<file path="src/rtl/matmul_tile_sequencer.sv">
// matmul_tile_sequencer
// Sequences a tiled matrix multiply C = A x B over the systolic/accumulator
// core. For every output tile (row-major order) it walks the inner dimension
// in K_STEPS passes. For each pass it presents the RAM block addresses and
// restarts the core. It then captures the accumulated tile into a one-entry
// output buffer with a valid/ready handshake.
//
// Ports:
//   clk, rst_n        clock, asynchronous active-low reset
//   start             begin a full multiply (sampled only when idle)
//   systolic_finish   core finished the current pass
//   accumulator_done  core accumulated all passes of the current tile
//   core_out          core result word
//   counter_A/B       RAM block addresses for the A and B operands
//   core_rst_n        active-low restart of the systolic core
//   reset_acc         clear the accumulator for a new tile
//   out_data/row/col  captured tile result and its tile coordinates
//   out_last          captured tile is the final one
//   out_valid/ready   output handshake
//   busy, done        operation in progress / one-cycle completion pulse
//   err               sticky protocol error, cleared by an accepted start
module matmul_tile_sequencer #(
  parameter int WIDTH           = 16,
  parameter int CHUNK_SIZE      = 4,
  parameter int BLOCK_SIZE      = 2,
  parameter int INNER_DIMENSION = 4,
  parameter int ROW_SIZE_MAT_A  = 6,
  parameter int COL_SIZE_MAT_B  = 6,
  parameter int ADDR_WIDTH      = 16
) (
  input  logic                        clk,
  input  logic                        rst_n,
  input  logic                        start,
  input  logic                        systolic_finish,
  input  logic                        accumulator_done,
  input  logic [WIDTH*CHUNK_SIZE-1:0] core_out,
  output logic [ADDR_WIDTH-1:0]       counter_A,
  output logic [ADDR_WIDTH-1:0]       counter_B,
  output logic                        core_rst_n,
  output logic                        reset_acc,
  output logic [WIDTH*CHUNK_SIZE-1:0] out_data,
  output logic                        out_valid,
  input  logic                        out_ready,
  output logic [15:0]                 out_row,
  output logic [15:0]                 out_col,
  output logic                        out_last,
  output logic                        busy,
  output logic                        done,
  output logic                        err
);

  localparam int K_STEPS   = INNER_DIMENSION / BLOCK_SIZE;
  localparam int TILE_ROWS = ROW_SIZE_MAT_A / BLOCK_SIZE;
  localparam int TILE_COLS = COL_SIZE_MAT_B / BLOCK_SIZE;

  localparam logic [15:0] K_LAST   = 16'(K_STEPS - 1);
  localparam logic [15:0] ROW_LAST = 16'(TILE_ROWS - 1);
  localparam logic [15:0] COL_LAST = 16'(TILE_COLS - 1);

  typedef enum logic [2:0] {
    IDLE,
    LOAD,
    RUN,
    WAIT_ACC,
    ADVANCE,
    DONE
  } state_t;

  state_t      state;
  logic [15:0] k;
  logic [15:0] tile_row;
  logic [15:0] tile_col;
  logic [15:0] next_row;
  logic [15:0] next_col;
  logic        last_pass;
  logic        last_tile;
  logic        drain;
  logic        load_hold;
  logic        capture;
  logic        protocol_err;

  // Block address of pass 'step' for tile index 'tile' along one operand.
  function automatic logic [ADDR_WIDTH-1:0] block_addr(input logic [15:0] step,
                                                       input logic [15:0] tile);
    logic [31:0] sum;
    sum = 32'(step) + 32'(K_STEPS) * 32'(tile);
    return sum[ADDR_WIDTH-1:0];
  endfunction

  always_comb begin
    last_pass = (k == K_LAST);
    last_tile = (tile_row == ROW_LAST) && (tile_col == COL_LAST);
    drain     = out_valid && out_ready;
    // Before the last pass of a tile the buffer must be free (or freeing
    // now), otherwise the coming result would have nowhere to go.
    load_hold = last_pass && out_valid && !out_ready;
    capture   = ((state == RUN) && systolic_finish && last_pass && accumulator_done) ||
                ((state == WAIT_ACC) && accumulator_done);

    if (tile_col == COL_LAST) begin
      next_col = 16'd0;
      next_row = tile_row + 16'd1;
    end else begin
      next_col = tile_col + 16'd1;
      next_row = tile_row;
    end

    protocol_err = 1'b0;
    if (accumulator_done &&
        !(((state == RUN) && last_pass) || (state == WAIT_ACC)))
      protocol_err = 1'b1;
    if (systolic_finish &&
        ((state == IDLE) || (state == LOAD) || (state == WAIT_ACC) || (state == DONE)))
      protocol_err = 1'b1;
  end

  // Single state machine; every output is a register. The output buffer
  // update comes before the state case so a capture overrides a drain in
  // the same cycle, and the start-time clear of err overrides a new error.
  always_ff @(posedge clk or negedge rst_n) begin
    if (!rst_n) begin
      state      <= IDLE;
      k          <= 16'd0;
      tile_row   <= 16'd0;
      tile_col   <= 16'd0;
      counter_A  <= '0;
      counter_B  <= '0;
      core_rst_n <= 1'b0;
      reset_acc  <= 1'b0;
      out_data   <= '0;
      out_valid  <= 1'b0;
      out_row    <= 16'd0;
      out_col    <= 16'd0;
      out_last   <= 1'b0;
      busy       <= 1'b0;
      done       <= 1'b0;
      err        <= 1'b0;
    end else begin
      done <= 1'b0;
      if (protocol_err) err <= 1'b1;

      if (drain) out_valid <= 1'b0;
      if (capture) begin
        out_data  <= core_out;
        out_row   <= tile_row;
        out_col   <= tile_col;
        out_last  <= last_tile;
        out_valid <= 1'b1;
      end

      case (state)
        IDLE: begin
          if (start) begin
            k         <= 16'd0;
            tile_row  <= 16'd0;
            tile_col  <= 16'd0;
            counter_A <= '0;
            counter_B <= '0;
            reset_acc <= 1'b1;
            busy      <= 1'b1;
            err       <= 1'b0;
            state     <= LOAD;
          end
        end
        LOAD: begin
          if (!load_hold) begin
            core_rst_n <= 1'b1;
            reset_acc  <= 1'b0;
            state      <= RUN;
          end
        end
        RUN: begin
          if (systolic_finish) begin
            core_rst_n <= 1'b0;
            if (!last_pass) begin
              k         <= k + 16'd1;
              counter_A <= block_addr(k + 16'd1, tile_row);
              counter_B <= block_addr(k + 16'd1, tile_col);
              state     <= LOAD;
            end else if (accumulator_done) begin
              state <= ADVANCE;
            end else begin
              state <= WAIT_ACC;
            end
          end
        end
        WAIT_ACC: begin
          if (accumulator_done) state <= ADVANCE;
        end
        ADVANCE: begin
          k <= 16'd0;
          if (last_tile) begin
            tile_row <= 16'd0;
            tile_col <= 16'd0;
            busy     <= 1'b0;
            done     <= 1'b1;
            state    <= DONE;
          end else begin
            tile_row  <= next_row;
            tile_col  <= next_col;
            counter_A <= block_addr(16'd0, next_row);
            counter_B <= block_addr(16'd0, next_col);
            reset_acc <= 1'b1;
            state     <= LOAD;
          end
        end
        DONE: begin
          state <= IDLE;
        end
        default: begin
          state <= IDLE;
        end
      endcase
    end
  end

endmodule

</file>
<file path="config.mk">
export PLATFORM = asap7
export DESIGN_NAME = matmul_tile_sequencer
export DESIGN_NICKNAME = d
export VERILOG_FILES = /design/src/rtl/matmul_tile_sequencer.sv
export SDC_FILE = /design/constraint.sdc
export NUM_CORES = 1
export LEC_CHECK = 0
export BUFFER_PORTS_ARGS = -buffer_cell BUFx2_ASAP7_75t_R
export CORE_ASPECT_RATIO = 0.8
export CORE_UTILIZATION = 50
export CORNER = WC
export DETAILED_ROUTE_END_ITERATION = 8
export PLACE_DENSITY = 0.72
export SLEW_MARGIN = 20
export SYNTH_ARGS = -nofsm -noshare
export SYNTH_HDL_FRONTEND = slang
export SYNTH_SLANG_ARGS = --single-unit
</file>
<file path="constraint.sdc">
# times in ps, capacitances in fF
create_clock -name clk -period 900 [get_ports clk]
set_clock_uncertainty 5 [all_clocks]
set_input_delay 90 -clock clk [delete_from_list [all_inputs] [get_ports clk]]
set_output_delay 90 -clock clk [all_outputs]
set_load 1 [all_outputs]
</file>
Word level (Yosys, flattened, before mapping)
Cells that the tools add are included.

$add $sub $neg: 5. Eq/ne operators: 16. Muxes and demuxes: 44. Reduce and logical (&&, ||, !) cells: 32.

Operator list (count): 2-to-1 mux 16 bit (13); case mux 16 bit (3 select lines) (3); case mux 16 bit (2 select lines) (2); adder 16 x 1 -> 16 bit, second input constant (3); adder 16 bit (2); == test 16 x 2 -> 1 bit, second input constant (2); 2-to-1 mux 3 bit (7); == test 16 x 1 -> 1 bit, second input constant (1); 2-to-1 mux 1 bit (15); case mux 3 bit (5 select lines) (1); != test 2 bit, second input constant (7); AND reduction 4 bit (3); logical AND 1 bit (11); AND reduction 3 bit (3); == test 3 x 2 -> 1 bit, second input constant (2); == test 3 bit, second input constant (2); nonzero test 2 bit (3); nonzero test 3 bit (2); logical OR 1 bit (5); AND reduction 5 bit (1); case mux 1 bit (2 select lines) (2); == test 3 x 1 -> 1 bit, second input constant (1); zero test 3 bit (1); != test 3 bit, second input constant (1); 3 further kinds (4).

Bits in registers: 186. Input port bits: 70. Output and inout port bits: 135. Logic and storage cells: 114.

Logic depth before layout (Yosys ltp)
Gate-level depths: netlist (run 1).

Depth in word-level cells: 10. Depth in mapped cells: 14. Gate-level depth less buffers: 13.

Least setup slack after synthesis (run 1)
Ideal clock, no wire load.

Kind: register to register. Start: register k[1]. End: register counter_B[10]. Setup time: 37.8 ps. Arrival: 685.6 ps. Required time: 857.2 ps. Setup slack: 171.6 ps. Stages on the path, launching flop included: 14. Path buffers: 0. Clock period less this slack: 728.4 ps. Cells stage by stage: DFFASRHQNx1 > XNOR2x2 > NOR2x1 > FAx1 > FAx1 > INVx1 > MAJx2 > AO21x1 > AO21x1 > AO21x1 > OAI21x1 > XNOR2x2 > OA211x2 > AOI21x1.

Longest elaborated chain between the ends: 5. Elaborated cells on any way between the ends: 8. Classes of those cells: add/sub (2); eq/ne (2); mux (3); reduce/logical (1).

Ends and longest elaborated chain: start: declaration (RTL line 70) `logic [15:0] k;`; start signal: assignment (RTL line 176) `k <= k + 16'd1;`; adder 16 x 1 -> 16 bit (RTL line 178) `counter_B <= block_addr(k + 16'd1, tile_col);`; adder 16 bit (RTL line 86) `sum = 32'(step) + 32'(K_STEPS) * 32'(tile);`; 2-to-1 mux 16 bit (RTL line 175) `if (!last_pass) begin`; 2-to-1 mux 16 bit (RTL line 173) `if (systolic_finish) begin`; case mux 16 bit (3 select lines) (RTL line 151) `case (state)`; end signal: assignment (RTL line 178); end signal: assignment (RTL line 202) `counter_B <= block_addr(16'd0, next_col);`; end: declaration (RTL line 38) `output logic [ADDR_WIDTH-1:0] counter_B,`.

Parallel ways exist; a longest one is shown, timed or not. The select of a mux whose other input is x is not followed. A chain may end at the register's enable or synchronous reset.

Final worst setup path (run 1)
Start: register k[0]. End: register counter_B[10].

The elaborated chain is that of the path after synthesis.

==> results of run 1 <==
-- path summary, 6_finish.rpt --
kind | startpoint | end | slack [ps] | cells after the start
max | k[0] | counter_B[10] | 91 | 13
min | core_out[31] | out_data[31] | 6 | 3
max reg2reg | k[0] | counter_B[10] | 91 | 13
min reg2reg | counter_B[2] | counter_B[2] | 80 | 1
max in group asynchronous | rst_n | out_data[6] | 654 | 5
min in group asynchronous | rst_n | k[13] | 12 | 3
-- metal layers --
layer	vias up	share of wire (%)	track usage, %	wire length [um]
M1	4400	-	-	-
M2	6792	38	28.1	1410
M3	866	46	21.3	1730
M4	206	11	3.34	419
M5	0	4.7	3.05	177
M6	0	0	0	0
M7	-	0	0	0
-- critical path: stages, from the launching register on --
cell         delay (ps)
DFFASRHQNx1         128
XNOR2x2              87
NOR2x1               28
FAx1                 53
FAx1                 74
INVx1                54
MAJx2                56
AO21x1               31
AO21x1               31
AO21x1               48
OAI21x1              43
XNOR2x2              64
OA211x2              50
AOI21x1              20
-- power by group --
part,internal [mW],total [mW],switching (mW)
sequential,0.276,0.320,0.0439
combinational,0.224,0.449,0.224
clock,0.0737,0.149,0.0749
total,0.573,0.918,0.342
-- synthesized netlist by cell type (all sizes together) --
cell / count
TIEHI: 1
AO211: 2
FA: 4
NAND2: 60
NOR3: 8
OR5: 3
OR2: 26
OR3: 49
XNOR2: 45
DFFASRHQN: 185
INV: 169
OR4: 18
AOI22: 2
AND2: 86
BUF: 87
AO21: 109
NAND3: 2
OA31: 5
OAI21: 49
AND3: 22
MAJ: 13
OA21: 72
AO31: 1
AOI211: 5
AO22: 6
XOR2: 21
AO32: 8
OA22: 3
AND4: 14
AOI21: 22
NOR2: 19
AO222: 2
OA33: 2
AND5: 6
OAI22: 7
OA211: 20
AO221: 12
-- per-stage QoR --
stage / hold WS, ps / util, % / power (mW) / area [um^2]
after floorplan: 56.8 / - / 0.649 / 170
after global placement: 79.4 / 57.7 / 0.762 / 185
after detailed placement: 80.8 / 57.9 / 0.768 / 185
after CTS: 2.30 / 59.6 / 0.916 / 191
after global routing: 0.204 / 60.0 / 0.953 / 192
final: 5.90 / 60.0 / 0.918 / 192
-- registers in the layout, summed over array words and instances, names as in the netlist, 3 cells and up --
register   flops
out_data      64
k             16
out_col       16
out_row       16
counter_B     15
tile_row      16
tile_col      16
counter_A     16
state          3
-- timing repair --
item | in CTS | in global routing
hold endpoints to repair | 77 | 14
gates resized for setup | 0 | 0
hold buffers | 3 | 8
-- final cells by class --
class,count,share of cell area [%]
Multi-Input combinational cell,723,40.6
Inverter,169,3.85
Sequential cell,185,36.5
Timing Repair Buffer,252,10.3
Tap cell,118,1.79
Clock inverter,11,0.782
Clock buffer,19,1.95
Tie cell,185,4.21
-- kinds of logic (layout without fill, tap and decap cells) --
| kind of cell | after synthesis | in the layout | share of synthesized area, % |
|---|---|---|---|
| XOR/XNOR | 66 | 66 | 6.56 |
| buffers and inverters | 256 | 451 | 8.69 |
| other | 1 | 185 | 0.0269 |
| AND/OR/NAND/NOR | 313 | 313 | 17.8 |
| flip-flops | 185 | 185 | 43.2 |
| adder cells (fa/ha/maj) | 17 | 17 | 1.55 |
| AO/OA/AOI/OAI | 327 | 327 | 22.2 |
==> flow_summary.toml, run 1 <==
[cells_and_area]
area_growth_syn_to_layout_pct = 18.3
stdcell_count = 1662
regArea_um2 = 70.1
mostFrequentLayoutCell = "BUFx2"
multi_input_area_um2 = 78.1
n_antenna_cell = 0
fillers = 1696
drive_gt1_share_pct = 37.4
fin_nets = 1607
mostFrequentLayoutCells = "238 x BUFx2, 185 x DFFASRHQNx1, 185 x TIEHIx1"

[worst_setup_path]
path_class = "flop to flop"
cp.required_ps = 986
endpoint_kind = "flop"
cp_data_arrival_time_ps = 895
startpoint_type = "flop"
worstPathMaxFanout = 8

[flow_run]
drv_cap = 0

[cts]
numClockSinks = 185
cts_max_level = 4
clk_latency_ps = 129
path_clk_slew_ps = 30
clock-root-buffer = "BUFx4"
cts_buffer_depth = 2
numCtsBuffers = 17
cts_tree = "built"
postCtsSetupRepairBufs = 0

[timing]
rsz0062_at_grt = "no"
final_hold_viol_count = 0
post-route-min-period_ps = 809
fin_ws_ps = 90.9
slew_violations = 0
worst_pin_slew_ps = 242
final.period_utilization_pct = 89.9
relSlewSlack_pct = 24.3
setup_violations = 0
fmax_mhz = 1240
fin_tns_setup_ps = 0

[yosys]
syn_inst = 1165
synth_cell_types = 41
avgSynthCellArea_um2 = 0.139
yosysTopAreaCell = "DFFASRHQNx1"
synth.top_cell.area_share_pct = 43.2
synth_seq_cells = 185
syn_area_um2 = 162
yosys_warnings = 1
ys_seq_area_share_pct = 43.2
synth_area_leaders = "DFFASRHQNx1 43%, AO21x1 5.9%, AND2x2 4.6%"

[placement]
place_congestion = 0.579
post-dp-hpwl_um = 2780
pre_cts_slack_ps = 101
port_buffers = 204
place_inst = 1617

[floorplan]
die_h_um = 18.1
die-area_um2 = 401
core_area_um2 = 320
start_util_pct = 50.7
num_rows = 59
ios = 205
die_w_um = 22.1

[grt]
track_usage_pct = 11.3
grt_pass1_vias = 10900
gr-total-overflow = 0
grt_pass1_wl_um = 5760
grt_start_max_net_pins = 79

[pwr]
leakage_nw = 2100
p_per_area_nw_per_um2 = 4780
irDropWorstVdd_mv = 1.75

[route]
drtAntennaViolNets = 0
vias_per_cell = 7.38
drtIter0Drc = 298
drt_wl_total_um = 3740
firstDrtPassIters = 4
drc = 0
wl_per_cell_um = 2.25
vias = 12300

[worst_hold_path]
hp-class = "input port to flop"

[run_status]
status = "finished clean"
Power figures use the tool's default switching activity.
==> run 2, diff against run 1 <==
--- a/config.mk
+++ b/config.mk
@@ -11,6 +11,7 @@
 export CORNER = WC
 export DETAILED_ROUTE_END_ITERATION = 8
 export PLACE_DENSITY = 0.72
+export RECOVER_POWER = 50
 export SLEW_MARGIN = 20
 export SYNTH_ARGS = -nofsm -noshare
 export SYNTH_HDL_FRONTEND = slang
==> flow_summary.toml, run 2 (synthesized netlist as in run 1, its figures left out) <==
[cts]
numCtsBuffers = 17
cts_buffer_depth = 2
cts_resized = 0
clk_latency_ps = 129
cts_max_level = 4
cts_tree = "built"
clock-root-buffer = "BUFx4"
numClockSinks = 185
path_clk_slew_ps = 30

[cells_and_area]
mostFrequentLayoutCell = "BUFx2"
area_growth_syn_to_layout_pct = 17.8
fillers = 1704
mostFrequentLayoutCells = "245 x BUFx2, 185 x DFFASRHQNx1, 185 x TIEHIx1"
final_area_um2 = 191
max_flop_register = "out_data"
largest_reg_flops = 64
fin_nets = 1607
n_antenna_cell = 0
drive_gt1_share_pct = 37.4

[run_status]
status = "finished, violations left"
violations = "slew limit"

[timing]
fin_tns_setup_ps = 0
hold_ws_ps = 6.04
slew_violations = 79
post-route-min-period_ps = 808
setup_violations = 0
fmax_mhz = 1240
relSlewSlack_pct = -78.5
final_hold_viol_count = 0
rsz0062_at_grt = "no"
worst_pin_slew_ps = 571
final.period_utilization_pct = 89.8

[grt]
gr-total-overflow = 0
grt_pass1_wl_um = 5760
grt_start_max_net_pins = 79
track_usage_pct = 11.3
grt_pass1_vias = 10900

[worst_hold_path]
holdPathEnd = "out_data[31]"
min-delay-start = "core_out[31]"
hold_depth = 3
hp-class = "input port to flop"

[worst_setup_path]
ff2ff_path_depth = 13
cpMostUsedCell = "AO21x1"
cp.required_ps = 986
worstPathMaxFanout = 8
critical-path-max-stage-delay_ps = 128
startpoint_type = "flop"
cp_data_arrival_time_ps = 895
critPathLaunch = "k[0]"
path_class = "flop to flop"
cp_slowest_cell = "DFFASRHQNx1"
r2r_end = "counter_B[10]"
r2r_setup_slack_ps = 92
cp_cell_sequence = "XNOR2x2 -> NOR2x1 -> FAx1 -> FAx1 -> INVx1 -> MAJx2 -> AO21x1 -> AO21x1 -> AO21x1 -> OAI21x1 -> XNOR2x2 -> OA211x2 -> AOI21x1"
reg2reg_from = "k[0]"
endpoint_kind = "flop"

[route]
drtAntennaViolNets = 0
drt_wl_total_um = 3750
vias_per_cell = 7.39
firstDrtPassIters = 5
vias = 12300
wl_per_cell_um = 2.26
drtIter0Drc = 276
drc = 0

[placement]
post-dp-hpwl_um = 2780
place_congestion = 0.579
port_buffers = 204
dpl-instance-area_um2 = 185

[floorplan]
core_area_um2 = 320
die_h_um = 18.1
die_w_um = 22.1
num_rows = 59
ios = 205
start_util_pct = 50.7
die-area_um2 = 401

[pwr]
leakage_nw = 2070
p_per_area_nw_per_um2 = 4800
irDropWorstVdd_mv = 1.80

[flow_run]
drv_cap = 0
-- run 2: cell types whose count changed in the layout (fill, tap and decap cells not counted) --
cell,before,now
BUFx12,1,0
BUFx2,238,245
BUFx16f,1,0
BUFx8,2,1
BUFx3,5,3
BUFx12f,2,0
-- run 2: what timing repair did --
item / CTS / global route
endpoints found under the hold margin: 77 / 14
hold buffers: 3 / 8
setup buffers: 0 / 0
-- run 2: worst max-delay path: cells and delay by family, from the launching register on --
kind | cells | cell delay, ps
compound gates | 6 | 223
fa+ha+maj | 3 | 183
xor+xnor | 2 | 150
flops | 1 | 128
buf+inv | 1 | 54
simple gates | 1 | 28
-- run 2: per-layer routing --
metal / global-route usage (%) / up-vias / routed length (um)
M1: - / 4399 / -
M2: 28.1 / 6784 / 1410
M3: 21.3 / 908 / 1740
M4: 3.34 / 197 / 436
M5: 3.05 / 0 / 174
M6: 0 / 0 / 0
M7: 0 / - / 0
-- run 2: area by class of cell --
| cell class | instances | area [um^2] | area share, % |
|---|---|---|---|
| multi-input cells | 723 | 78.1 | 40.8 |
| flip-flops and latches | 185 | 70.1 | 36.7 |
| repair buffers | 252 | 18.8 | 9.83 |
| tie cells | 185 | 8.09 | 4.23 |
| inverters | 169 | 7.39 | 3.87 |
| clock buffers | 19 | 3.75 | 1.96 |
| well taps | 118 | 3.44 | 1.80 |
| clock inverters | 11 | 1.50 | 0.786 |
-- run 2: through the flow --
stage / utilization, % / instances / power, mW / setup WS (ps)
after detailed placement: 57.9 / 1617 / 0.768 / 101
after CTS: 59.6 / 1650 / 0.916 / 97.1
after global placement: 57.7 / 1615 / 0.762 / 118
after global routing: 59.7 / 1662 / 0.952 / 60.5
after floorplan: - / 1349 / 0.649 / 172
final: 59.7 / 1662 / 0.918 / 91.6
-- run 2: how the worst max path moves through the flow --
stage / to / slack (ps) / depth (start not counted)
after floorplan: counter_B[10] / 172 / 13
after global placement: counter_B[10] / 118 / 13
final: counter_B[10] / 92 / 13
after global routing: counter_B[10] / 61 / 13
after CTS: counter_B[10] / 97 / 13
after detailed placement: counter_B[10] / 101 / 13
-- run 2: power by group --
group / internal [mW] / switching, mW
registers: 0.276 / 0.0440
clock network: 0.0737 / 0.0751
logic: 0.223 / 0.224
==> run 3, diff against run 2 <==
--- a/config.mk
+++ b/config.mk
@@ -5,12 +5,14 @@
 export SDC_FILE = /design/constraint.sdc
 export NUM_CORES = 1
 export LEC_CHECK = 0
-export BUFFER_PORTS_ARGS = -buffer_cell BUFx2_ASAP7_75t_R
+export BUFFER_PORTS_ARGS = -buffer_cell BUFx4_ASAP7_75t_R
+export CELL_PAD_IN_SITES_DETAIL_PLACEMENT = 1
+export CELL_PAD_IN_SITES_GLOBAL_PLACEMENT = 1
 export CORE_ASPECT_RATIO = 0.8
-export CORE_UTILIZATION = 50
+export CORE_UTILIZATION = 46
 export CORNER = WC
 export DETAILED_ROUTE_END_ITERATION = 8
-export PLACE_DENSITY = 0.72
+export PLACE_DENSITY = 0.81
 export RECOVER_POWER = 50
 export SLEW_MARGIN = 20
 export SYNTH_ARGS = -nofsm -noshare
==> flow_summary.toml, run 3 (synthesized netlist as in run 1, its figures left out) <==
[worst_setup_path]
cp_data_arrival_time_ps = 897
cp_slowest_cell = "DFFASRHQNx1"
startpoint_type = "flop"
cpMostUsedCell = "AO21x1"
path_class = "flop to flop"
endpoint_kind = "flop"
cp.required_ps = 990
critical-path-max-stage-delay_ps = 129
r2r_setup_slack_ps = 93
cp_cell_sequence = "XNOR2x2 -> NOR2x1 -> FAx1 -> FAx1 -> INVx1 -> MAJx2 -> AO21x1 -> AO21x1 -> AO21x1 -> OAI21x1 -> XNOR2x2 -> OA211x2 -> AOI21x1"
worstPathMaxFanout = 8

[cells_and_area]
fin_nets = 1598
drive_gt1_share_pct = 37.2
mostFrequentLayoutCell = "BUFx4"
n_antenna_cell = 0
multi_input_area_um2 = 78.1
fillers = 2440
area_growth_syn_to_layout_pct = 21.4
postLayoutCoreUtil_pct = 57.1
regArea_um2 = 70.1
mostFrequentLayoutCells = "204 x BUFx4, 185 x DFFASRHQNx1, 185 x TIEHIx1"
stdcell_count = 1659
max_flop_register = "out_data"
largest_reg_flops = 64

[route]
drt_wl_total_um = 4140
firstDrtPassIters = 4
drtIter0Drc = 244
vias_per_cell = 7.42
drtAntennaViolNets = 0
vias = 12300
drc = 0
wl_per_cell_um = 2.49

[pwr]
p_per_area_nw_per_um2 = 4920
p_seq_share_pct = 33.1
clockPowerShare_pct = 15.9
switching_share_pct = 36.3
finalPower_uw = 969
leakage_nw = 2240
irDropWorstVdd_mv = 2.21
pwr-share-comb_pct = 51.0
p_int_uw = 615
p_switching_uw = 351

[grt]
grt_pass1_wl_um = 6300
grt_pass1_vias = 11300
track_usage_pct = 11.6
grt_start_max_net_pins = 102
gr-total-overflow = 0

[cts]
cts_tree = "built"
clk_latency_ps = 130
clock-root-buffer = "BUFx4"
numCtsBuffers = 17
postCtsSetupRepairBufs = 0
cts_max_level = 4
path_clk_slew_ps = 29
cts_resized = 0
hold_buffers = 3
numClockSinks = 185
cts_buffer_depth = 2

[timing]
worst_pin_slew_ps = 593
hold_ws_ps = 15.9
post-route-min-period_ps = 807
relSlewSlack_pct = -85.3
slew_violations = 190
final.period_utilization_pct = 89.6
rsz0062_at_grt = "no"
setup_violations = 0
final_hold_viol_count = 0
fmax_mhz = 1240
fin_tns_setup_ps = 0

[run_status]
status = "finished, violations left"
violations = "slew limit"

[floorplan]
die_w_um = 23.0
ios = 205
num_rows = 61
start_util_pct = 47.0
core_area_um2 = 345
die-area_um2 = 432
die_h_um = 18.8

[placement]
place_inst = 1622
place_congestion = 0.564
post-dp-hpwl_um = 3090
port_buffers = 204

[worst_hold_path]
hp-class = "input port to flop"

[flow_run]
drv_cap = 0
==> run 3: cell types whose count changed in the layout (fill, tap and decap cells not counted), moves of 2 or more <==
cell and delta:
INVx5 +2, BUFx4 +203, BUFx4f +2, INVx3 -3
BUFx10 -3, BUFx2 -213
==> run 3: stage by stage <==
stage / setup slack [ps] / instance area [um^2]
4_1_cts: 99.7 / 197
2_1_floorplan: 172 / 170
5_1_grt: 59.2 / 197
6_report: 93.4 / 197
3_3_place_gp: 116 / 191
3_5_place_dp: 105 / 191
==> run 3: cell type report <==
type,instances,share of cell area [%]
multi-input cells,723,39.6
flip-flops and latches,185,35.6
repair buffers,243,12.2
tie cells,185,4.11
inverters,169,3.75
clock buffers,20,1.92
well taps,122,1.81
clock inverters,12,1.07
==> run 3: path summary, 6_finish.rpt <==
check / start / to / cells after the start
min reg2reg: counter_A[4] / counter_A[4] / 1
max in group asynchronous: rst_n / out_col[13] / 5
max: k[0] / counter_B[10] / 13
min in group asynchronous: rst_n / k[11] / 3
max reg2reg: k[0] / counter_B[10] / 13
min: start / err / 3
==> run 3: critical path, delay by kind of cell, from the launching register on <==
kind / cells / cell delay (ps)
AOI/OAI and AO/OA: 6 / 224
and+or+nand+nor: 1 / 26
adders and majority gates: 3 / 180
buffers and inverters: 1 / 55
DFF: 1 / 129
xor gates and xnor gates: 2 / 151
==> run 3: power by group through the flow <==
stage	clock network (mW)	logic (mW)	registers, mW
after floorplan	0	0.342	0.308
after global placement	0	0.489	0.323
after detailed placement	0	0.495	0.325
after CTS	0.156	0.498	0.321
after global routing	0.162	0.520	0.325
final	0.154	0.494	0.321
==> run 3: layer usage <==
metal | wire (um) | vias to the layer above | global-route usage (%)
M1 | - | 4383 | -
M2 | 1540 | 6872 | 27.7
M3 | 1940 | 848 | 22.6
M4 | 419 | 202 | 3.14
M5 | 230 | 2 | 3.56
M6 | 0 | 0 | 0
M7 | 0 | - | 0
